## src/rtl/nlm_pkg.sv

```systemverilog
// Shared definitions for the NLM weight normaliser: PE weight width,
// normaliser FSM states and accumulator width helpers.
package nlm_pkg;

    // Weight width produced by the PE array (weight_o).
    localparam int PE_WEIGHT_WIDTH = 8;

    typedef enum logic [1:0] {
        ACC = 2'd0,
        FIN = 2'd1,
        DIV = 2'd2,
        OUT = 2'd3
    } state_e;

    // Weight sum: one weight per candidate.
    function automatic int wsum_width(input int weight_w, input int cnt_w);
        return weight_w + cnt_w;
    endfunction

    // Product sum: one weight*pixel per candidate, plus a bit for the rounding add.
    function automatic int psum_width(input int weight_w, input int data_w, input int cnt_w);
        return weight_w + data_w + cnt_w + 1;
    endfunction

endpackage

```

## src/rtl/seq_divider.sv

```systemverilog
// Restoring sequential divider, one quotient bit per cycle, MSB first.
// A quotient that does not fit in QUO_WIDTH bits saturates to all ones.
// done/quotient are valid in the cycle of the final step so the caller can
// register the result on that same edge.
module seq_divider
    import nlm_pkg::*;
#(
    parameter int NUM_WIDTH = 28,
    parameter int DEN_WIDTH = 15,
    parameter int QUO_WIDTH = 12
) (
    input  logic                 clk,
    input  logic                 rst,
    input  logic                 start,
    input  logic [NUM_WIDTH-1:0] num,
    input  logic [DEN_WIDTH-1:0] den,
    output logic                 busy,
    output logic                 done,
    output logic [QUO_WIDTH-1:0] quotient
);

    localparam int STEP_WIDTH = $clog2(QUO_WIDTH + 1);

    logic                  busy_q, busy_d;
    logic                  sat_q, sat_d;
    logic [STEP_WIDTH-1:0] step_q, step_d;
    logic [DEN_WIDTH-1:0]  rem_q, rem_d;
    logic [DEN_WIDTH-1:0]  den_q, den_d;
    logic [QUO_WIDTH-1:0]  low_q, low_d;
    logic [QUO_WIDTH-1:0]  quo_q, quo_d;

    logic [NUM_WIDTH-1:0]  high_s;
    logic [DEN_WIDTH:0]    trial_s;
    logic [DEN_WIDTH-1:0]  diff_s;
    logic                  qbit_s;
    logic [QUO_WIDTH-1:0]  quo_next_s;

    // The bits above the quotient range seed the remainder; if they already
    // reach the divisor the quotient cannot fit and is saturated.
    assign high_s     = num >> QUO_WIDTH;
    assign trial_s    = {rem_q, low_q[QUO_WIDTH-1]};
    assign qbit_s     = (trial_s >= {1'b0, den_q});
    assign diff_s     = trial_s[DEN_WIDTH-1:0] - den_q;
    assign quo_next_s = {quo_q[QUO_WIDTH-2:0], qbit_s};

    assign busy     = busy_q;
    assign done     = busy_q && (step_q == STEP_WIDTH'(1));
    assign quotient = sat_q ? {QUO_WIDTH{1'b1}} : quo_next_s;

    // Next-state: load on start when idle, otherwise shift/subtract one bit.
    always_comb begin
        busy_d = busy_q;
        sat_d  = sat_q;
        step_d = step_q;
        rem_d  = rem_q;
        den_d  = den_q;
        low_d  = low_q;
        quo_d  = quo_q;
        if (busy_q) begin
            rem_d  = qbit_s ? diff_s : trial_s[DEN_WIDTH-1:0];
            low_d  = low_q << 1'b1;
            quo_d  = quo_next_s;
            step_d = step_q - STEP_WIDTH'(1);
            if (step_q == STEP_WIDTH'(1)) begin
                busy_d = 1'b0;
            end else begin
                busy_d = 1'b1;
            end
        end else if (start) begin
            busy_d = 1'b1;
            sat_d  = (high_s >= NUM_WIDTH'(den));
            step_d = STEP_WIDTH'(QUO_WIDTH);
            rem_d  = DEN_WIDTH'(high_s);
            den_d  = den;
            low_d  = num[QUO_WIDTH-1:0];
            quo_d  = '0;
        end else begin
            busy_d = 1'b0;
        end
    end

    // Divider state registers.
    always_ff @(posedge clk or posedge rst) begin
        if (rst) begin
            busy_q <= 1'b0;
            sat_q  <= 1'b0;
            step_q <= '0;
            rem_q  <= '0;
            den_q  <= '0;
            low_q  <= '0;
            quo_q  <= '0;
        end else begin
            busy_q <= busy_d;
            sat_q  <= sat_d;
            step_q <= step_d;
            rem_q  <= rem_d;
            den_q  <= den_d;
            low_q  <= low_d;
            quo_q  <= quo_d;
        end
    end

endmodule

```

## src/rtl/nlm_weight_normalizer.sv

```systemverilog
// NLM weight normaliser: accumulates the PE (weight, pixel) stream for one
// output pixel, substitutes the max weight for the centre candidate, then
// divides with round-half-up and presents the result on valid/ready.
module nlm_weight_normalizer
    import nlm_pkg::*;
#(
    parameter int DATA_WIDTH   = 12,
    parameter int WEIGHT_WIDTH = PE_WEIGHT_WIDTH,
    parameter int MAX_CAND     = 81,
    parameter int CNT_WIDTH    = $clog2(MAX_CAND + 1),
    parameter int WSUM_WIDTH   = wsum_width(WEIGHT_WIDTH, CNT_WIDTH),
    parameter int PSUM_WIDTH   = psum_width(WEIGHT_WIDTH, DATA_WIDTH, CNT_WIDTH)
) (
    input  logic                    clk,
    input  logic                    rst,
    input  logic                    in_valid,
    output logic                    in_ready,
    input  logic [WEIGHT_WIDTH-1:0] in_weight,
    input  logic [DATA_WIDTH-1:0]   in_pixel,
    input  logic                    in_center,
    input  logic                    in_last,
    output logic                    out_valid,
    input  logic                    out_ready,
    output logic [DATA_WIDTH-1:0]   out_pixel,
    output logic [CNT_WIDTH-1:0]    out_count,
    output logic                    out_ovf
);

    localparam int PROD_WIDTH = WEIGHT_WIDTH + DATA_WIDTH;

    state_e                  state_q, state_d;
    logic [WSUM_WIDTH-1:0]   wsum_q, wsum_d;
    logic [PSUM_WIDTH-1:0]   psum_q, psum_d;
    logic [WEIGHT_WIDTH-1:0] maxw_q, maxw_d;
    logic [DATA_WIDTH-1:0]   center_q, center_d;
    logic [CNT_WIDTH-1:0]    cnt_q, cnt_d;
    logic                    ovf_q, ovf_d;
    logic [DATA_WIDTH-1:0]   out_pixel_q, out_pixel_d;
    logic                    out_valid_q, out_valid_d;
    logic                    in_ready_q, in_ready_d;

    logic                    accept_s;
    logic                    clear_s;
    logic [PROD_WIDTH-1:0]   beat_prod_s;
    logic [PROD_WIDTH-1:0]   center_prod_s;
    logic [WSUM_WIDTH-1:0]   wsum_fin_s;
    logic [PSUM_WIDTH-1:0]   psum_fin_s;
    logic [PSUM_WIDTH-1:0]   num_s;
    logic                    div_start_s;
    logic                    div_busy_s;
    logic                    div_done_s;
    logic [DATA_WIDTH-1:0]   div_quot_s;

    assign accept_s      = in_valid && in_ready_q;
    assign beat_prod_s   = PROD_WIDTH'(in_weight) * PROD_WIDTH'(in_pixel);
    assign center_prod_s = PROD_WIDTH'(maxw_q) * PROD_WIDTH'(center_q);
    // Final sums with the centre candidate weighted by the largest weight seen.
    assign wsum_fin_s    = wsum_q + WSUM_WIDTH'(maxw_q);
    assign psum_fin_s    = psum_q + PSUM_WIDTH'(center_prod_s);
    assign num_s         = psum_fin_s + PSUM_WIDTH'(wsum_fin_s >> 1'b1);

    seq_divider #(
        .NUM_WIDTH (PSUM_WIDTH),
        .DEN_WIDTH (WSUM_WIDTH),
        .QUO_WIDTH (DATA_WIDTH)
    ) u_div (
        .clk      (clk),
        .rst      (rst),
        .start    (div_start_s),
        .num      (num_s),
        .den      (wsum_fin_s),
        .busy     (div_busy_s),
        .done     (div_done_s),
        .quotient (div_quot_s)
    );

    // Accumulate / finalise / divide / output sequencing.
    always_comb begin
        state_d     = state_q;
        wsum_d      = wsum_q;
        psum_d      = psum_q;
        maxw_d      = maxw_q;
        center_d    = center_q;
        cnt_d       = cnt_q;
        ovf_d       = ovf_q;
        out_pixel_d = out_pixel_q;
        out_valid_d = out_valid_q;
        in_ready_d  = in_ready_q;
        div_start_s = 1'b0;
        clear_s     = 1'b0;
        case (state_q)
            ACC: begin
                if (accept_s) begin
                    if (cnt_q == CNT_WIDTH'(MAX_CAND)) begin
                        ovf_d = 1'b1;
                    end else begin
                        cnt_d = cnt_q + CNT_WIDTH'(1);
                    end
                    if (in_center) begin
                        center_d = in_pixel;
                    end else begin
                        wsum_d = wsum_q + WSUM_WIDTH'(in_weight);
                        psum_d = psum_q + PSUM_WIDTH'(beat_prod_s);
                        if (in_weight > maxw_q) begin
                            maxw_d = in_weight;
                        end else begin
                            maxw_d = maxw_q;
                        end
                    end
                    if (in_last) begin
                        state_d    = FIN;
                        in_ready_d = 1'b0;
                    end else begin
                        state_d = ACC;
                    end
                end else begin
                    state_d = ACC;
                end
            end
            FIN: begin
                wsum_d     = wsum_fin_s;
                psum_d     = psum_fin_s;
                in_ready_d = 1'b0;
                if (wsum_fin_s == '0) begin
                    out_pixel_d = center_q;
                    out_valid_d = 1'b1;
                    state_d     = OUT;
                end else begin
                    div_start_s = 1'b1;
                    state_d     = DIV;
                end
            end
            DIV: begin
                if (div_done_s) begin
                    out_pixel_d = div_quot_s;
                    out_valid_d = 1'b1;
                    state_d     = OUT;
                end else if (!div_busy_s) begin
                    // Divider lost its operation: drop the frame rather than hang.
                    clear_s    = 1'b1;
                    in_ready_d = 1'b1;
                    state_d    = ACC;
                end else begin
                    state_d = DIV;
                end
            end
            OUT: begin
                if (out_valid_q && out_ready) begin
                    clear_s     = 1'b1;
                    out_valid_d = 1'b0;
                    in_ready_d  = 1'b1;
                    state_d     = ACC;
                end else begin
                    state_d = OUT;
                end
            end
            default: begin
                clear_s     = 1'b1;
                out_valid_d = 1'b0;
                in_ready_d  = 1'b1;
                state_d     = ACC;
            end
        endcase
        if (clear_s) begin
            wsum_d   = '0;
            psum_d   = '0;
            maxw_d   = '0;
            center_d = '0;
            cnt_d    = '0;
            ovf_d    = 1'b0;
        end else begin
            ovf_d = ovf_d;
        end
    end

    // State, accumulator and output registers.
    always_ff @(posedge clk or posedge rst) begin
        if (rst) begin
            state_q     <= ACC;
            wsum_q      <= '0;
            psum_q      <= '0;
            maxw_q      <= '0;
            center_q    <= '0;
            cnt_q       <= '0;
            ovf_q       <= 1'b0;
            out_pixel_q <= '0;
            out_valid_q <= 1'b0;
            in_ready_q  <= 1'b1;
        end else begin
            state_q     <= state_d;
            wsum_q      <= wsum_d;
            psum_q      <= psum_d;
            maxw_q      <= maxw_d;
            center_q    <= center_d;
            cnt_q       <= cnt_d;
            ovf_q       <= ovf_d;
            out_pixel_q <= out_pixel_d;
            out_valid_q <= out_valid_d;
            in_ready_q  <= in_ready_d;
        end
    end

    assign in_ready  = in_ready_q;
    assign out_valid = out_valid_q;
    assign out_pixel = out_pixel_q;
    assign out_count = cnt_q;
    assign out_ovf   = ovf_q;

endmodule

```

## config.mk

```make
export PLATFORM = asap7
export DESIGN_NAME = nlm_weight_normalizer
export DESIGN_NICKNAME = d
export VERILOG_FILES = /design/src/rtl/nlm_pkg.sv /design/src/rtl/seq_divider.sv /design/src/rtl/nlm_weight_normalizer.sv
export SDC_FILE = /design/constraint.sdc
export NUM_CORES = 1
export LEC_CHECK = 0
export BUFFER_PORTS_ARGS = -buffer_cell BUFx2_ASAP7_75t_R
export CAP_MARGIN = 0
export CORE_MARGIN = 2.5
export CORE_UTILIZATION = 60
export CORNER = TC
export DETAILED_ROUTE_END_ITERATION = 8
export PLACE_DENSITY = 0.76
export SYNTH_ARGS = -nofsm -noshare
export SYNTH_HDL_FRONTEND = slang
export SYNTH_SLANG_ARGS = --single-unit
```

## constraint.sdc

```tcl
# times in ps, capacitances in fF
create_clock -name clk -period 2710 [get_ports clk]
set_input_delay 271 -clock clk [delete_from_list [all_inputs] [get_ports clk]]
set_output_delay 271 -clock clk [all_outputs]
set_load 1 [all_outputs]
```

==> reports/results.tsv, run 1 <==
stage	metric	value	unit
pwr	switching_share	0.463	
timing	layout_min_cycle_time	1333	ps
clock_tree	cts_tree	done	
floorplanning	core	448	sq um
clock_tree	cts_resized	0	
placed_design	numPortBuffers	47	
global_route	grt_usage	0.106	
pwr	p_per_area	2930	nW/um^2
clock_tree	clockRootBuffer	BUFx8	
worst_hold_path	hp-class	register to register	
routing	viasPerCell	7.96	
clock_tree	hold_buffers	0	
critical_path	crit_arrival	1386	ps
cells_and_area	syn2layout_area_growth	5.04	%
pwr	ir_drop	1.57	mV
critical_path	rrSetupSlack	1548	ps
routing	via_count	19758	
routing	wl_m3	3210	microns
floorplanning	die-area	693	sq um
timing	worstMarginPinSlew	233	ps
critical_path	worstPathMaxFanout	19	
synth	synth.distinct_cells	47	
synth	yosysMostFrequentCell	INVx1	
floorplanning	die_w	26.3	microns
floorplanning	num_io_pins	48	
clock_tree	cts_sinks	146	
pwr	pwr-share-seq	0.163	
critical_path	start_kind	primary input	
synth	synth_flop_cell	DFFASRHQNx1	
critical_path	critPathMostFrequentCell	MAJx2	
clock_tree	clkTransAtPathRegs	14	ps
global_route	grt-ovfl-total	0	
global_route	grt_start_max_net_pins	81	
worst_hold_path	hp-start	u_div.low_q[3]	
synth	syn_inst	2220	
job	maxCapViolations	0	
clock_tree	cts-htree-levels	4	
placed_design	place_congestion	0.597	
timing	post-route-period-util	0.492	
cells_and_area	final_util	0.640	
floorplanning	die_y	26.3	microns
global_route	grt_pass1_wl	9640	microns
synth	ys_ff_latch	146	
timing	hold_viol	0	
clock_tree	cts_buffer_depth	2	
pwr	p_clk_frac	0.096	
synth	synth_area	273	sq um
cells_and_area	multiInputGateArea	194	sq um
timing	clock_skew	15.9	ps
routing	first_pass_iters	7	
routing	drtAntennaViolNets	0	
cells_and_area	n_antenna_cell	0	
timing	slew_violations	0	
cells_and_area	layout-drive-gt1-share	0.325	
routing	wl_m4	827	microns
run_status	status	complete, no violations	
global_route	grt_pass1_vias	18101	
critical_path	worst_path_largest_cell_delay	87	ps
critical_path	r2r_cells	20	
placed_design	hpwl	4840	microns
routing	drt-m2-wl	2010	microns
synth	seq_area_frac_synth	0.203	
cells_and_area	fin_nets	2507	
clock_tree	numCtsBuffers	17	
clock_tree	cts_setup_buffers	0	
clock_tree	clock_latency	90	ps
critical_path	cpMaxStageDelayCell	FAx1	
cells_and_area	fillers	2371	
pwr	total_power	0.839	mW
timing	tns	0	ps
worst_hold_path	hold_depth	1	
pwr	p_switching	0.389	mW
pwr	comb_power_share	0.741	
timing	max_slew_margin	0.272	
cells_and_area	regArea	55.3	sq um
worst_hold_path	hold_end	u_div.low_q[4]	
critical_path	r2r_start	maxw_q[1]	
synth	synth.area.top_cells	DFFASRHQNx1 20%, FAx1 12%, XNOR2x2 8.9%, INVx1 5.3%, NAND2x1 4.8%	
pwr	power.leakage	221	nW
floorplanning	start_util	0.609	
synth	ys_async_sr_fraction	1.00	
routing	wl_per_cell	2.48	microns
critical_path	required	2764	ps
synth	synth_top_area_frac	0.203	
critical_path	reg2reg_to	u_div.sat_q	
synth	ys_top_cells_by_count	328 x INVx1, 167 x FAx1, 151 x NAND2x1, 151 x XNOR2x2, 149 x AO21x1	
timing	rsz0062_at_grt	false	
critical_path	end_kind	register	
routing	drtIter0Drc	612	
critical_path	crit_type	primary input to register	
routing	drcViolationCount	0	
synth	synth_area_leader_cell	DFFASRHQNx1	
timing	fmax	750	MHz
synth	yosysWarnings	1	
timing	final-setup-viol-count	0	
synth	avgSynthCellArea	0.123	sq um
routing	wirelength	6170	microns
floorplanning	rows	78	
pwr	power.internal	0.450	mW
power groups by stage:
| stage | clock (mW) | combinational (mW) | sequential (mW) |
|---|---|---|---|
| finish | 0.0808 | 0.622 | 0.137 |
| detailed placement | 0 | 0.617 | 0.137 |
| CTS | 0.0812 | 0.618 | 0.136 |
| floorplan | 0 | 0.580 | 0.113 |
| global route | 0.0835 | 0.646 | 0.138 |
| global placement | 0 | 0.610 | 0.136 |
sequential cells by signal, indices dropped and copies added (netlist names):
| signal | cells |
|---|---|
| maxw_q | 8 |
| u_div.low_q | 12 |
| wsum_q | 15 |
| out_pixel | 12 |
| u_div.sat_q | 1 |
| state_q | 2 |
| u_div.step_q | 4 |
| psum_q | 28 |
| out_ovf | 1 |
| u_div.quo_q | 11 |
| u_div.rem_q | 15 |
| u_div.busy | 1 |
| out_valid | 1 |
| out_count | 7 |
| u_div.den_q | 15 |
| in_ready | 1 |
| center_q | 12 |
routing by layer:
| layer | vias to the layer above | track usage | share of wire |
|---|---|---|---|
| M3 | 1418 | 0.226 | 0.52 |
| M1 | 7014 | - | - |
| M7 | - | 0 | 0 |
| M2 | 11216 | 0.237 | 0.33 |
| M6 | 0 | 0 | 0 |
| M5 | 2 | 0.0192 | 0.018 |
| M4 | 108 | 0.0330 | 0.13 |
worst max-delay path by stage:
stage	slack, ps	end	from	depth (start not counted)
final	1377	psum_q[26]	in_weight[0]	35
after global routing	1356	psum_q[26]	in_weight[0]	35
after CTS	1395	psum_q[26]	in_weight[0]	35
after detailed placement	1310	psum_q[26]	in_weight[0]	35
after global placement	1332	psum_q[26]	in_weight[0]	35
after floorplan	1386	psum_q[26]	in_weight[0]	36
cell type report:
cell class                 instances  share of cell area
multi-input combinational       1615               0.675
sequential                       146               0.193
inverter                         328              0.0502
tie                              146              0.0223
clock buffer                      21              0.0206
timing repair buffer              60              0.0161
tap                              156              0.0159
clock inverter                    11             0.00682
stage by stage:
stage          hold WS (ps)  cell area [sq um]  instances  setup slack, ps
5_1_grt                52.8                287       2483             1356
3_3_place_gp           55.7                279       2451             1332
6_report               50.6                287       2483             1377
4_1_cts                52.3                287       2483             1395
2_1_floorplan          54.1                279       2365             1386
3_5_place_dp           56.5                279       2451             1310
cells by family after synthesis:
logic type,after synthesis,synth area share
other cells,1,0.000160
fa+ha+maj,236,0.158
compound gates,475,0.202
buf+inv,458,0.0880
simple gates,705,0.232
xor+xnor,199,0.117
flops,146,0.203
critical path, delay by kind of cell:
kind | cells | cell delay (ps)
fa+ha+maj | 15 | 594
compound gates | 7 | 175
simple gates | 7 | 166
buf+inv | 5 | 119
xor+xnor | 1 | 46
placed cells by master (no fill, tap or decap), drive strengths merged, types with 41 or more instances in the layout:
cell,n
INV,335
AO21,150
OA21,72
BUF,81
XNOR2,158
DFFASRHQN,146
FA,167
XOR2,41
OR3,72
TIEHI,146
OAI21,43
NOR2,107
OR2,96
AND2,133
MAJ,69
OA211,50
NAND2,152
AND3,81
Power figures use the tool's default switching activity.
==> inputs of run 2 (changes only) <==
- ABC_AREA: unset -> 1
- clock period: 2710 -> 1240 ps (I/O delays scaled with it)
==> run 2 against run 1 <==
Power is 120% higher; sequential share of layout area rose by 0.26 points; die area shrank 1.2%; global-route usage is 0.24 points lower; hold slack improved by 5.3 ps; critical path depth unchanged; clock power is 65% higher; area after synthesis decreased by 1.5%; worst setup slack lost 1200 ps; cell area fell by 1.4%; wire length down 5.3%; register-to-register slack worse by 1400 ps; largest cell class unchanged; largest power group unchanged.
==> reports/results.tsv, run 2 <==
stage	metric	value	unit	change
cells_and_area	largest_reg_flops	28		unchanged
global_route	grt_start_max_net_pins	86		+6.2%
timing	max_slew_margin	0.170		-0.102
clock_tree	hold_buffers	0		unchanged
pwr	pwr-share-seq	0.164		about the same
critical_path	cp_num_buf_inv	7		+2
clock_tree	cts_setup_buffers	0		unchanged
clock_tree	cts_resized	0		unchanged
pwr	power.internal	0.902	mW	+100%
pwr	power.leakage	194	nW	-12%
routing	wl_per_cell	2.28	microns	-8.3%
cells_and_area	final_cell_mix	450 x INVx1, 257 x NAND2x1, 226 x NOR2x1		
routing	via_count	19162		-3.0%
critical_path	critPathMostFrequentCell	FAx1		
synth	avgSynthCellArea	0.119	sq um	-3.4%
global_route	grt_pass1_vias	18014		-0.48%
synth	synth_area	269	sq um	-1.5%
floorplanning	start_util	0.612		+0.00335
run_status	status	complete, no violations		
timing	slew_violations	0		unchanged
global_route	grt_usage	0.104		-0.00243
timing	worstMarginPinSlew	265	ps	+32.5 ps
synth	yosysWarnings	1		unchanged
pwr	p_switching	0.973	mW	+150%
timing	layout_min_cycle_time	1066	ps	
cells_and_area	final_util	0.644		+0.00445
pwr	switching_share	0.519		+0.0555
routing	drt-m2-wl	1920	microns	-4.6%
placed_design	dp_slack	81.8	ps	-1228 ps
timing	rsz0062_at_grt	false		
clock_tree	numCtsBuffers	17		unchanged
floorplanning	die_w	26.2	microns	-0.61%
floorplanning	core	439	sq um	-2.0%
critical_path	crit_type	primary input to register		
global_route	grt_pass1_wl	9220	microns	-4.3%
clock_tree	cts-htree-levels	4		unchanged
synth	synth_top_area_frac	0.206		+0.00308
critical_path	crit_arrival	1132	ps	-255 ps
routing	wl_m3	3010	microns	-6.4%
synth	synth.distinct_cells	49		+4.3%
placed_design	dpl_cell_area	277	sq um	-0.59%
clock_tree	cts_sinks	146		unchanged
timing	final-setup-viol-count	0		unchanged
critical_path	worst_path_largest_cell_delay	69	ps	-18 ps
routing	first_pass_iters	6		-1
pwr	ir_drop	2.80	mV	+79%
cells_and_area	n_antenna_cell	0		unchanged
timing	fin_ws	174	ps	-1203 ps
timing	hold_viol	0		unchanged
critical_path	start_kind	primary input		
synth	synth_area_leader_cell	DFFASRHQNx1		
routing	drtIter0Drc	519		-15%
placed_design	numPortBuffers	47		unchanged
routing	wl_m4	786	microns	-5.0%
synth	ys_top_cells_by_count	451 x INVx1, 257 x NAND2x1, 226 x NOR2x1		
synth	syn_inst	2264		+2.0%
cells_and_area	fin_area	283	sq um	-1.4%
synth	ys_async_sr_fraction	1.00		unchanged
routing	drtAntennaViolNets	0		unchanged
pwr	p_per_area	6630	nW/um^2	+130%
timing	tns	0	ps	unchanged
critical_path	cp_top_family	compound AO/OA/AOI/OAI gates		
cells_and_area	fin_nets	2591		+3.4%
timing	clock_skew	7.47	ps	-8.44 ps
clock_tree	cts_buffer_depth	2		unchanged
timing	post-route-period-util	0.859		
routing	wirelength	5840	microns	-5.3%
job	maxCapViolations	0		unchanged
timing	fmax	938	MHz	
clock_tree	clkTransAtPathRegs	17	ps	+3 ps
cells_and_area	largest_register	psum_q		
synth	yosysMostFrequentCell	INVx1		
floorplanning	die_y	26.2	microns	-0.61%
synth	synth.area.top_cells	DFFASRHQNx1 21%, FAx1 13%, NAND2x1 8.4%, NOR2x1 7.4%, INVx1 7.3%		
synth	synth_flop_cell	DFFASRHQNx1		
cells_and_area	final_common_cell	INVx1		
pwr	comb_power_share	0.766		+0.025
pwr	p_clk_frac	0.071		-0.025
critical_path	end_kind	register		
clock_tree	cts_tree	done		
synth	seq_area_frac_synth	0.206		+0.00308
critical_path	worstPathMaxFanout	17		-2
worst_hold_path	hp-class	register to register		
placed_design	place_congestion	0.601		+0.67%
cells_and_area	fillers	2357		-0.59%
critical_path	cpMaxStageDelayCell	FAx1		
floorplanning	rows	77		-1.3%
cells_and_area	layout-drive-gt1-share	0.192		-0.133
routing	viasPerCell	7.47		-6.1%
synth	ys_ff_latch	146		unchanged
clock_tree	clockRootBuffer	BUFx4		
global_route	grt-ovfl-total	0		unchanged
clock_tree	clock_latency	92	ps	+2 ps
routing	drcViolationCount	0		unchanged
cells_and_area	syn2layout_area_growth	5.19	%	
placed_design	hpwl	4760	microns	-1.7%
critical_path	required	1306	ps	-1458 ps
floorplanning	num_io_pins	48		unchanged
floorplanning	die-area	685	sq um	-1.2%
-- run 2: cell types whose count changed after synthesis, moves of 78 or more --
cell / delta
AOI21x1: +78
INVx1: +123
NAND2x1: +106
NOR2x1: +119
OR2x2: -83
XNOR2x2: -125
XOR2x2: +82
-- run 2: worst register-to-register path: cells and delay by family, from the launching register on --
| kind | cells | stage delay (ps) |
|---|---|---|
| compound gates | 6 | 142 |
| xor+xnor | 3 | 127 |
| fa+ha+maj | 4 | 205 |
| buf+inv | 4 | 143 |
| flops | 1 | 113 |
| simple gates | 13 | 305 |
-- run 2: kinds of logic after synthesis --
logic type,Yosys count,synth area share
simple gates,736,0.259
flops,146,0.206
buf+inv,550,0.102
compound gates,503,0.211
xor+xnor,151,0.0902
other cells,1,0.000163
fa+ha+maj,177,0.132
-- run 2: final timing paths --
check / startpoint / end / slack [ps] / cells after the start
setup / recovery: in_weight[0] / psum_q[27] / 174 / 35
hold / removal: out_pixel[1] / out_pixel[1] / 56 / 1
setup reg to reg: maxw_q[1] / u_div.sat_q / 185 / 30
hold reg to reg: out_pixel[1] / out_pixel[1] / 56 / 1
max in group asynchronous: rst / psum_q[22] / 990 / 3
min in group asynchronous: rst / out_pixel[2] / 61 / 2
-- run 2: power groups by stage --
stage / Combinational (mW) / Sequential [mW] / Clock (mW)
finish: 1.44 / 0.307 / 0.133
global placement: 1.41 / 0.308 / 0
global route: 1.50 / 0.312 / 0.138
floorplan: 1.33 / 0.270 / 0
detailed placement: 1.43 / 0.309 / 0
CTS: 1.43 / 0.306 / 0.133
-- run 2: area by class of cell --
cell class	count	area (sq um)	area share
well taps	154	4.49	0.0159
clock buffers	20	3.82	0.0135
flip-flops and latches	146	55.3	0.196
clock inverters	12	1.81	0.00639
inverters	461	20.4	0.0721
tie cells	146	6.39	0.0226
multi-input cells	1567	186	0.658
repair buffers	59	4.48	0.0158
-- run 2: metrics by stage --
step | instances | hold slack, ps | total power, mW
4_1_cts | 2565 | 56.5 | 1.87
3_5_place_dp | 2533 | 56.2 | 1.74
2_1_floorplan | 2409 | 53.1 | 1.60
5_1_grt | 2565 | 57.6 | 1.95
6_report | 2565 | 55.9 | 1.88
3_3_place_gp | 2533 | 56.5 | 1.72
-- run 2: metal layers --
layer	up-vias	share of wire	global-route usage
M7	-	0	0
M6	0	0.00034	0
M5	8	0.021	0.0186
M4	130	0.13	0.0312
M3	1321	0.51	0.221
M2	10807	0.33	0.233
M1	6896	-	-
==> inputs of run 3 (changes only) <==
- CORE_UTILIZATION: 60 -> 51
- HOLD_SLACK_MARGIN: unset -> 12.0
- PLACE_DENSITY: 0.76 -> 0.66
==> run 3 against run 2 <==
Power is 2.7% higher; flip-flop and latch count stayed put; register-to-register slack worse by 7 ps; via count is 0.64% lower; critical endpoint is now psum_q[25]; largest cell class unchanged; largest power group unchanged; highest routed layer unchanged.
==> reports/results.tsv, run 3 (same netlist as run 2, synthesis figures left out) <==
stage	metric	value	unit	change
timing	holdWs	55.5	ps	-0.401 ps
pwr	p_switching	0.988	mW	+1.5%
routing	viasPerCell	7.38		-1.2%
clock_tree	cts_tree	done		
pwr	ir_drop	2.07	mV	-26%
routing	drcViolationCount	0		unchanged
clock_tree	clkTransAtPathRegs	14	ps	-2 ps
cells_and_area	largest_reg_flops	28		unchanged
floorplanning	die-area	782	sq um	+14%
cells_and_area	layout-drive-gt1-share	0.193		+0.000335
cells_and_area	largest_register	psum_q		
run_status	status	complete, no violations		
timing	rsz0062_at_grt	false		
critical_path	cpMaxStageDelayCell	FAx1		
cells_and_area	fillers	2843		+21%
timing	final-setup-viol-count	0		unchanged
routing	wl_per_cell	2.34	microns	+2.9%
job	maxCapViolations	0		unchanged
floorplanning	die_w	28.0	microns	+6.8%
cells_and_area	final_cell_mix	450 x INVx1, 257 x NAND2x1, 226 x NOR2x1		
pwr	comb_power_share	0.750		-0.016
placed_design	dp_cells	2548		+0.59%
placed_design	place_congestion	0.584		-2.7%
critical_path	crit_type	primary input to register		
timing	clock_skew	9.22	ps	+1.75 ps
pwr	switching_share	0.513		-0.00577
cells_and_area	syn2layout_area_growth	6.18	%	
timing	layout_min_cycle_time	1081	ps	+15.2 ps
pwr	power.internal	0.938	mW	+3.9%
critical_path	worst_path_largest_cell_delay	69	ps	about the same
global_route	grt_start_max_net_pins	105		+22%
pwr	p_clk_frac	0.092		+0.021
worst_hold_path	hp-class	register to register		
worst_hold_path	hold_depth	1		unchanged
floorplanning	num_io_pins	48		unchanged
clock_tree	clock_latency	84	ps	-8 ps
global_route	grt-ovfl-total	0		unchanged
pwr	power.leakage	198	nW	+2.0%
placed_design	numPortBuffers	47		unchanged
floorplanning	die_y	28.0	microns	+6.8%
critical_path	required	1294	ps	-12 ps
timing	slew_violations	0		unchanged
placed_design	dp_slack	79.0	ps	-2.77 ps
critical_path	rrSetupSlack	178	ps	-7 ps
clock_tree	cts_buffer_depth	2		unchanged
floorplanning	core	519	sq um	+18%
routing	drtAntennaViolNets	0		unchanged
cells_and_area	final_cells	2580		+0.58%
placed_design	hpwl	4880	microns	+2.6%
clock_tree	hold_buffers	0		unchanged
cells_and_area	n_antenna_cell	0		unchanged
floorplanning	rows	84		+9.1%
clock_tree	cts-htree-levels	4		unchanged
timing	tns	0	ps	unchanged
critical_path	worstPathMaxFanout	17		unchanged
timing	worstMarginPinSlew	223	ps	-42.7 ps
cells_and_area	fin_nets	2592		+0.039%
timing	hold_viol	0		unchanged
routing	first_pass_iters	4		-2
global_route	grt_pass1_vias	17731		-1.6%
cells_and_area	final_util	0.550		-0.0945
global_route	grt_pass1_wl	9440	microns	+2.4%
timing	fin_ws	159	ps	-15.2 ps
timing	post-route-period-util	0.872		+0.0122
cells_and_area	final_common_cell	INVx1		
routing	via_count	19039		-0.64%
global_route	grt_usage	0.0932		-0.0108
clock_tree	cts_resized	0		unchanged
critical_path	start_kind	primary input		
clock_tree	cts_setup_buffers	0		unchanged
timing	fmax	925	MHz	-1.4%
pwr	p_per_area	6750	nW/um^2	+1.7%
clock_tree	numCtsBuffers	17		unchanged
routing	drtIter0Drc	532		+2.5%
critical_path	r2r_cells	29		-3.3%
critical_path	end_kind	register		
floorplanning	start_util	0.518		-0.0947
routing	wirelength	6040	microns	+3.5%
clock_tree	cts_sinks	146		unchanged
critical_path	crit_arrival	1135	ps	+4 ps
timing	max_slew_margin	0.304		+0.133
clock_tree	clockRootBuffer	BUFx8		
pwr	pwr-share-seq	0.158		-0.006
run 3: cell types whose count changed in the layout (fill, tap and decap cells not counted), moves of 2 or more:
cell and delta:
BUFx10 -17, BUFx16f +16, BUFx8 +2, INVx8 +2
run 3: final cells by class:
type	instances	area (sq um)	area share
tie	146	6.39	0.0224
inverter	461	20.4	0.0715
tap	168	4.90	0.0172
sequential	146	55.3	0.194
timing repair buffer	60	4.62	0.0162
multi-input combinational	1567	186	0.652
clock inverter	13	2.07	0.00725
clock buffer	19	5.66	0.0198
run 3: worst max-delay path, delay by kind of cell:
kind | cells | cell delay (ps)
compound gates | 13 | 321
fa+ha+maj | 7 | 289
simple gates | 7 | 176
buf+inv | 8 | 172
xor+xnor | 1 | 40
run 3: power groups by stage:
| stage | registers (mW) | clock network (mW) | logic, mW |
|---|---|---|---|
| floorplan | 0.270 | 0 | 1.33 |
| global route | 0.308 | 0.185 | 1.51 |
| CTS | 0.303 | 0.179 | 1.44 |
| finish | 0.304 | 0.178 | 1.44 |
| detailed placement | 0.306 | 0 | 1.44 |
| global placement | 0.305 | 0 | 1.43 |
run 3: layer usage:
| metal | part of all wire | up-vias | routed length (microns) | track usage |
|---|---|---|---|---|
| M1 | - | 6897 | - | - |
| M2 | 0.37 | 10931 | 2230 | 0.215 |
| M3 | 0.51 | 1124 | 3080 | 0.195 |
| M4 | 0.10 | 83 | 615 | 0.0224 |
| M5 | 0.019 | 4 | 117 | 0.0181 |
| M6 | 0.00033 | 0 | 2 | 0 |
| M7 | 0 | - | 0 | 0 |
run 3: worst paths after layout:
| check | start | endpoint |
|---|---|---|
| max in group asynchronous | rst | in_ready |
| setup reg to reg | maxw_q[1] | u_div.sat_q |
| setup / recovery | in_weight[0] | psum_q[25] |
| min in group asynchronous | rst | out_pixel[5] |
| hold reg to reg | u_div.quo_q[10] | u_div.quo_q[10] |
| hold / removal | u_div.quo_q[10] | u_div.quo_q[10] |
run 3: through the flow:
step / power, mW / cell area [sq um]
4_1_cts: 1.92 / 285
2_1_floorplan: 1.60 / 275
6_report: 1.93 / 285
3_5_place_dp: 1.75 / 278
3_3_place_gp: 1.73 / 278
5_1_grt: 2.01 / 285
